<file path="src/rtl/nonce_receiver_pkg.sv">
// Shared types and constants for the nonce receiver.
package nonce_receiver_pkg;

   // Serial nonce width; the bit counter below is sized for exactly this.
   localparam int NONCE_W = 32;
   localparam int CNT_W   = 5;

   typedef enum logic [1:0] {
      ST_IDLE  = 2'd0,
      ST_REQ   = 2'd1,
      ST_SHIFT = 2'd2,
      ST_HOLD  = 2'd3
   } state_t;

endpackage

</file>
<file path="src/rtl/nonce_receiver_sipo.sv">
// 32-bit LSB-first serial-in/parallel-out assembly register.
// Bits enter at the MSB and move toward bit 0, so after W shifts the first
// bit received sits at bit 0. next_val exposes the value the register will
// hold after the current shift, letting the caller capture the complete word
// on the same edge the last bit arrives.
module nonce_sipo #(
   parameter int W = 32
) (
   input  logic         clk,
   input  logic         rst,
   input  logic         shift_en,
   input  logic         bit_in,
   output logic [W-1:0] next_val
);

   logic [W-1:0] sr;
   logic         unused_lsb;

   assign next_val   = {bit_in, sr[W-1:1]};
   // The oldest bit falls off the end on every shift and is never read.
   assign unused_lsb = sr[0];

   // Shift one bit in per enabled cycle; reset clears any partial assembly.
   always_ff @(posedge clk or posedge rst) begin
      if (rst)
         sr <= '0;
      else if (shift_en)
         sr <= next_val;
   end

endmodule

</file>
<file path="src/rtl/nonce_receiver.sv">
// Nonce receiver: on a buffer win, requests a serial shift-out, assembles
// the 32-bit nonce, and holds it until the consumer acknowledges.
// One further win may be queued while holding; anything beyond that, or a
// win while a transfer is in flight, is flagged on the sticky err_o.
module nonce_receiver #(
   parameter int NONCE_W = 32
) (
   input  logic               clk,
   input  logic               rst,
   input  logic               valid_i,
   input  logic               success_i,
   input  logic               nonce_i,
   input  logic               error_i,
   output logic               readready,
   output logic [NONCE_W-1:0] nonce_o,
   output logic               nonce_valid_o,
   input  logic               nonce_ack_i,
   output logic               busy_o,
   output logic               err_o
);

   import nonce_receiver_pkg::*;

   state_t             state, state_next;
   logic [CNT_W-1:0]   count, count_next;
   logic               pending, pending_next;
   logic               err_q;
   logic               win;
   logic               overflow;
   logic               shift_en;
   logic               nonce_load;
   logic [NONCE_W-1:0] assembled;

   assign win = valid_i && success_i;

   nonce_sipo #(.W(NONCE_W)) u_sipo (
      .clk      (clk),
      .rst      (rst),
      .shift_en (shift_en),
      .bit_in   (nonce_i),
      .next_val (assembled)
   );

   // State, bit counter and pending flag registers.
   always_ff @(posedge clk or posedge rst) begin
      if (rst) begin
         state   <= ST_IDLE;
         count   <= '0;
         pending <= 1'b0;
      end else begin
         state   <= state_next;
         count   <= count_next;
         pending <= pending_next;
      end
   end

   // Output nonce changes only when a full word is complete (entry to HOLD).
   always_ff @(posedge clk or posedge rst) begin
      if (rst)
         nonce_o <= '0;
      else if (nonce_load)
         nonce_o <= assembled;
   end

   // Sticky error: buffer error or overflow, cleared only by reset.
   always_ff @(posedge clk or posedge rst) begin
      if (rst)
         err_q <= 1'b0;
      else if (overflow || error_i)
         err_q <= 1'b1;
   end

   // Next-state, counter, pending and overflow decode.
   always_comb begin
      state_next   = state;
      count_next   = count;
      pending_next = pending;
      shift_en     = 1'b0;
      nonce_load   = 1'b0;
      overflow     = 1'b0;
      case (state)
         ST_IDLE: begin
            if (win)
               state_next = ST_REQ;
         end
         ST_REQ: begin
            // Bit 0 is already on the wire while readready is high.
            shift_en   = 1'b1;
            count_next = CNT_W'(1);
            state_next = ST_SHIFT;
            overflow   = win;
         end
         ST_SHIFT: begin
            shift_en = 1'b1;
            overflow = win;
            if (count == CNT_W'(NONCE_W - 1)) begin
               nonce_load = 1'b1;
               count_next = '0;
               state_next = ST_HOLD;
            end else begin
               count_next = count + CNT_W'(1);
            end
         end
         ST_HOLD: begin
            // A second queued win cannot be stored: the older one is lost.
            if (win && pending)
               overflow = 1'b1;
            if (nonce_ack_i) begin
               if (pending || win) begin
                  state_next   = ST_REQ;
                  pending_next = 1'b0;
               end else begin
                  state_next = ST_IDLE;
               end
            end else if (win) begin
               pending_next = 1'b1;
            end
         end
         default: begin
            state_next = ST_IDLE;
         end
      endcase
   end

   // Handshake outputs come from registered state only.
   assign readready     = (state == ST_REQ);
   assign busy_o        = (state == ST_REQ) || (state == ST_SHIFT);
   assign nonce_valid_o = (state == ST_HOLD);
   assign err_o         = err_q;

endmodule
</file>
<file path="config.mk">
export PLATFORM = ihp-sg13g2
export DESIGN_NAME = nonce_receiver
export DESIGN_NICKNAME = d
export VERILOG_FILES = /design/src/rtl/nonce_receiver_pkg.sv /design/src/rtl/nonce_receiver_sipo.sv /design/src/rtl/nonce_receiver.sv
export SDC_FILE = /design/constraint.sdc
export NUM_CORES = 1
export LEC_CHECK = 0
export BUFFER_PORTS_ARGS = -buffer_cell sg13g2_buf_2
export CAP_MARGIN = 20
export CORE_ASPECT_RATIO = 1.4
export CORE_UTILIZATION = 60
export DETAILED_ROUTE_END_ITERATION = 12
export PLACE_DENSITY = 0.86
export REMOVE_ABC_BUFFERS = 1
export SLEW_MARGIN = 20
export SYNTH_ARGS = -nofsm -noshare
export SYNTH_HDL_FRONTEND = slang
export SYNTH_SLANG_ARGS = --single-unit
</file>
<file path="constraint.sdc">
create_clock -name clk -period 2.9 [get_ports clk]
set_input_delay 0.29 -clock clk [delete_from_list [all_inputs] [get_ports clk]]
set_output_delay 0.29 -clock clk [all_outputs]
set_load 0.05 [all_outputs]
</file>
==> flow_summary.yaml <==
timing:
  setup_ws_ps: 1390
  finalSetupTns_ps: 0
  tightest_slew_ps: 259
  drv_fanout: 1
  max_slew_margin: 0.897
  min_period_ps: 1510
  fin_skew_ps: 3.88
  fmax_mhz: 662
  hold_ws_ps: 113
  slew_violations: 0
  rsz0062_at_grt: "no"
  fin_crit_sh: 0.521
  setup_viol: 0
  hold_viol_final: 0
pwr:
  power.net_switching_uw: 690
  power.leakage_uw: 0.208
  irDropWorstVdd_v: 0.00345
  power_switching_share: 0.215
  internal-power_uw: 2510
  pwr-share-comb: 0.201
  p_seq_frac: 0.586
  power_frac_clock: 0.212
  powerDensity_nw_per_um2: 523
route:
  drc: 0
  dr.pass1.iters: 4
  drt_wl_total_um: 7380
  wl_per_cell_um: 26.8
  dr_wl_metal4_um: 210
  routed_via_density: 6.11
  vias: 1680
  metal2_length_um: 4080
  antenna_left: 0
  first_iter_violations: 68
  dr_wl_metal3_um: 3090
critical_path:
  cp.required_ps: 3110
  path_cells: "nand4_1 > nor3_2 > buf_1 > buf_1 > mux2_1"
  critPathTopFamily: "buffers and inverters"
  crit_top_cell: "buf_1"
  critPathArrivalTime_ps: 1720
  ff2ff_setup_slack_ps: 1390
  crit_type: "reg -> reg"
  slowest_delay_ps: 250
  crit_buf_inv: 2
  cpMaxStageDelayCell: "dfrbpq_1"
  cp_max_fo: 8
  critPathLaunchType: "flip-flop"
  end_kind: "flip-flop"
status:
  status: "finished, violations left"
  violations: "fanout limit"
logic_synthesis:
  ys_seq_area_frac: 0.665
  avgSynthCellArea_um2: 26.9
  synthesis.area_um2: 5310
  yosysUniqueCellTypes: 21
  ys_warn_count: 1
  synth-seq-cells: 72
  synth.area.mux_share: 0.220
  synthXorXnorAreaFrac: 0.00274
  synthSimpleGateAreaFrac: 0.0534
  synth_comb_area_leader: "multiplexers"
  synth_compound_area_frac: 0.0263
  synthCells: 197
clock_network:
  clock_sinks: 72
  h-tree-depth: 4
  clockBufferDepth: 2
  postCtsHoldBufs: 0
  clk_pin_slew_worst_paths_ps: 30
  cts_resized: 0
  cts_tree: "built"
  postCtsSetupRepairBufs: 0
  clkLatencyLatePin_ps: 330
  cts_made_buffers: 17
  cts_root_buf: "buf_4"
cells_and_area:
  area_delta_synth_final_pct: 15.5
  nNetsFinal: 276
  diodes: 0
  fillCellCount: 354
  multi_input_area_um2: 1600
  area.sequential_um2: 3530
  drive_above_1_share: 0.225
global_routing:
  grt_max_degree: 17
  overflow: 0
  grt_pass1_wl_um: 11800
  track_usage: 0.0659
  antenna_found_initial: 0
  grt_pass1_vias: 1754
floorplanning:
  num_tap_cells: 0
  initial_core_util: 0.611
  dieWidth_um: 114
  ioPinCount: 43
  floorplan.die_area_um2: 16700
  coreArea_um2: 8680
  num_rows: 29
  fp.dieH_um: 146
placement:
  dpl.hpwl_um: 5640
  pre_cts_ws_ps: 1400
  port_buffers: 42
  gp_congestion: 0.513
flow_run:
  drv_cap: 0
min_path:
  hold_class: "in -> reg"
==> worst register-to-register path: cells and delay by family (launching register included) <==
kind / cells / stage delay (ps)
buffers and inverters: 2 / 490
and+or+nand+nor: 2 / 450
DFF: 1 / 250
muxes: 1 / 210
==> logic make-up after synthesis <==
logic type,count (synthesis)
multiplexers,64
AO/OA/AOI/OAI,15
buffers and inverters,15
flip-flops,72
AND/OR/NAND/NOR,30
XOR/XNOR,1
==> power groups by stage <==
stage                     sequential [uW]  combinational [uW]  clock [uW]
final                                1880                 645         680
after global routing                 1910                 700         738
after CTS                            1880                 651         696
after detailed placement             1900                 649           0
after global placement               1880                 630           0
after floorplan                      1900                 514           0
==> cells in the final DEF (no fill, tap or decap), drive strengths merged <==
cell type,count
a21o,1
and2,4
xor2,1
buf,82
and4,1
nand2,2
nor3,4
dfrbpq,72
mux2,64
nand4,3
nor2b,6
nor2,2
nand2b,4
nand3,4
inv,11
o21ai,6
a21oi,8
==> cell usage after synthesis <==
master	count	share of area
nand3_1	4	0.0068
and4_1	1	0.0027
inv_1	3	0.0031
dfrbpq_1	72	0.66
buf_2	4	0.0068
nand2b_1	4	0.0068
and2_1	4	0.0068
buf_1	4	0.0055
mux2_1	62	0.21
buf_8	4	0.018
nand2_1	2	0.0027
nor2b_1	6	0.010
nand4_1	3	0.0062
a21o_1	1	0.0024
mux2_2	2	0.0075
xor2_1	1	0.0027
o21ai_1	6	0.010
nor2_1	2	0.0027
a21oi_1	8	0.014
nor3_2	1	0.0031
nor3_1	3	0.0051
==> stage by stage <==
| stage | area (um2) | cells | power [uW] | utilization |
|---|---|---|---|---|
| 2_1_floorplan | 5150 | 185 | 2410 | - |
| 3_3_place_gp | 5690 | 250 | 2510 | 0.656 |
| 3_5_place_dp | 5690 | 250 | 2540 | 0.656 |
| 5_1_grt | 6130 | 275 | 3350 | 0.706 |
| 4_1_cts | 6130 | 275 | 3230 | 0.706 |
| 6_report | 6130 | 275 | 3200 | 0.706 |
==> flip-flops by register name, indices dropped and copies added (netlist names) <==
| name | cells |
|---|---|
| err_o | 1 |
| pending | 1 |
| u_sipo.sr | 31 |
| state | 2 |
| nonce_o | 32 |
| count | 5 |
==> routing by layer <==
metal   global-route usage  share of wire  vias to the layer above
Metal5                   0              0                        -
Metal4            0.000819          0.028                        0
Metal3              0.0985           0.42                       49
Metal2               0.171           0.55                      725
Metal1                   -              -                      906
==> path summary, 6_finish.rpt <==
kind / from / end / cells after the start
max in group asynchronous: rst / u_sipo.sr[9]$_DFFE_PP0P_ / 5
max reg2reg: count[1]$_DFFE_PP0P_ / nonce_o[7]$_DFFE_PP0P_ / 5
max: count[1]$_DFFE_PP0P_ / nonce_o[7]$_DFFE_PP0P_ / 5
min in group asynchronous: rst / nonce_o[31]$_DFFE_PP0P_ / 2
min reg2reg: err_o$_DFFE_PP0P_ / err_o$_DFFE_PP0P_ / 2
min: nonce_ack_i / pending$_DFFE_PP0P_ / 2
==> final cells by class <==
class	count	share of cell area
clock buffers	17	0.0639
clock inverters	8	0.00710
inverters	3	0.00266
multi-input cells	110	0.261
flip-flops and latches	72	0.575
repair buffers	65	0.0894
Note: power is estimated with default switching activity, not from simulation.
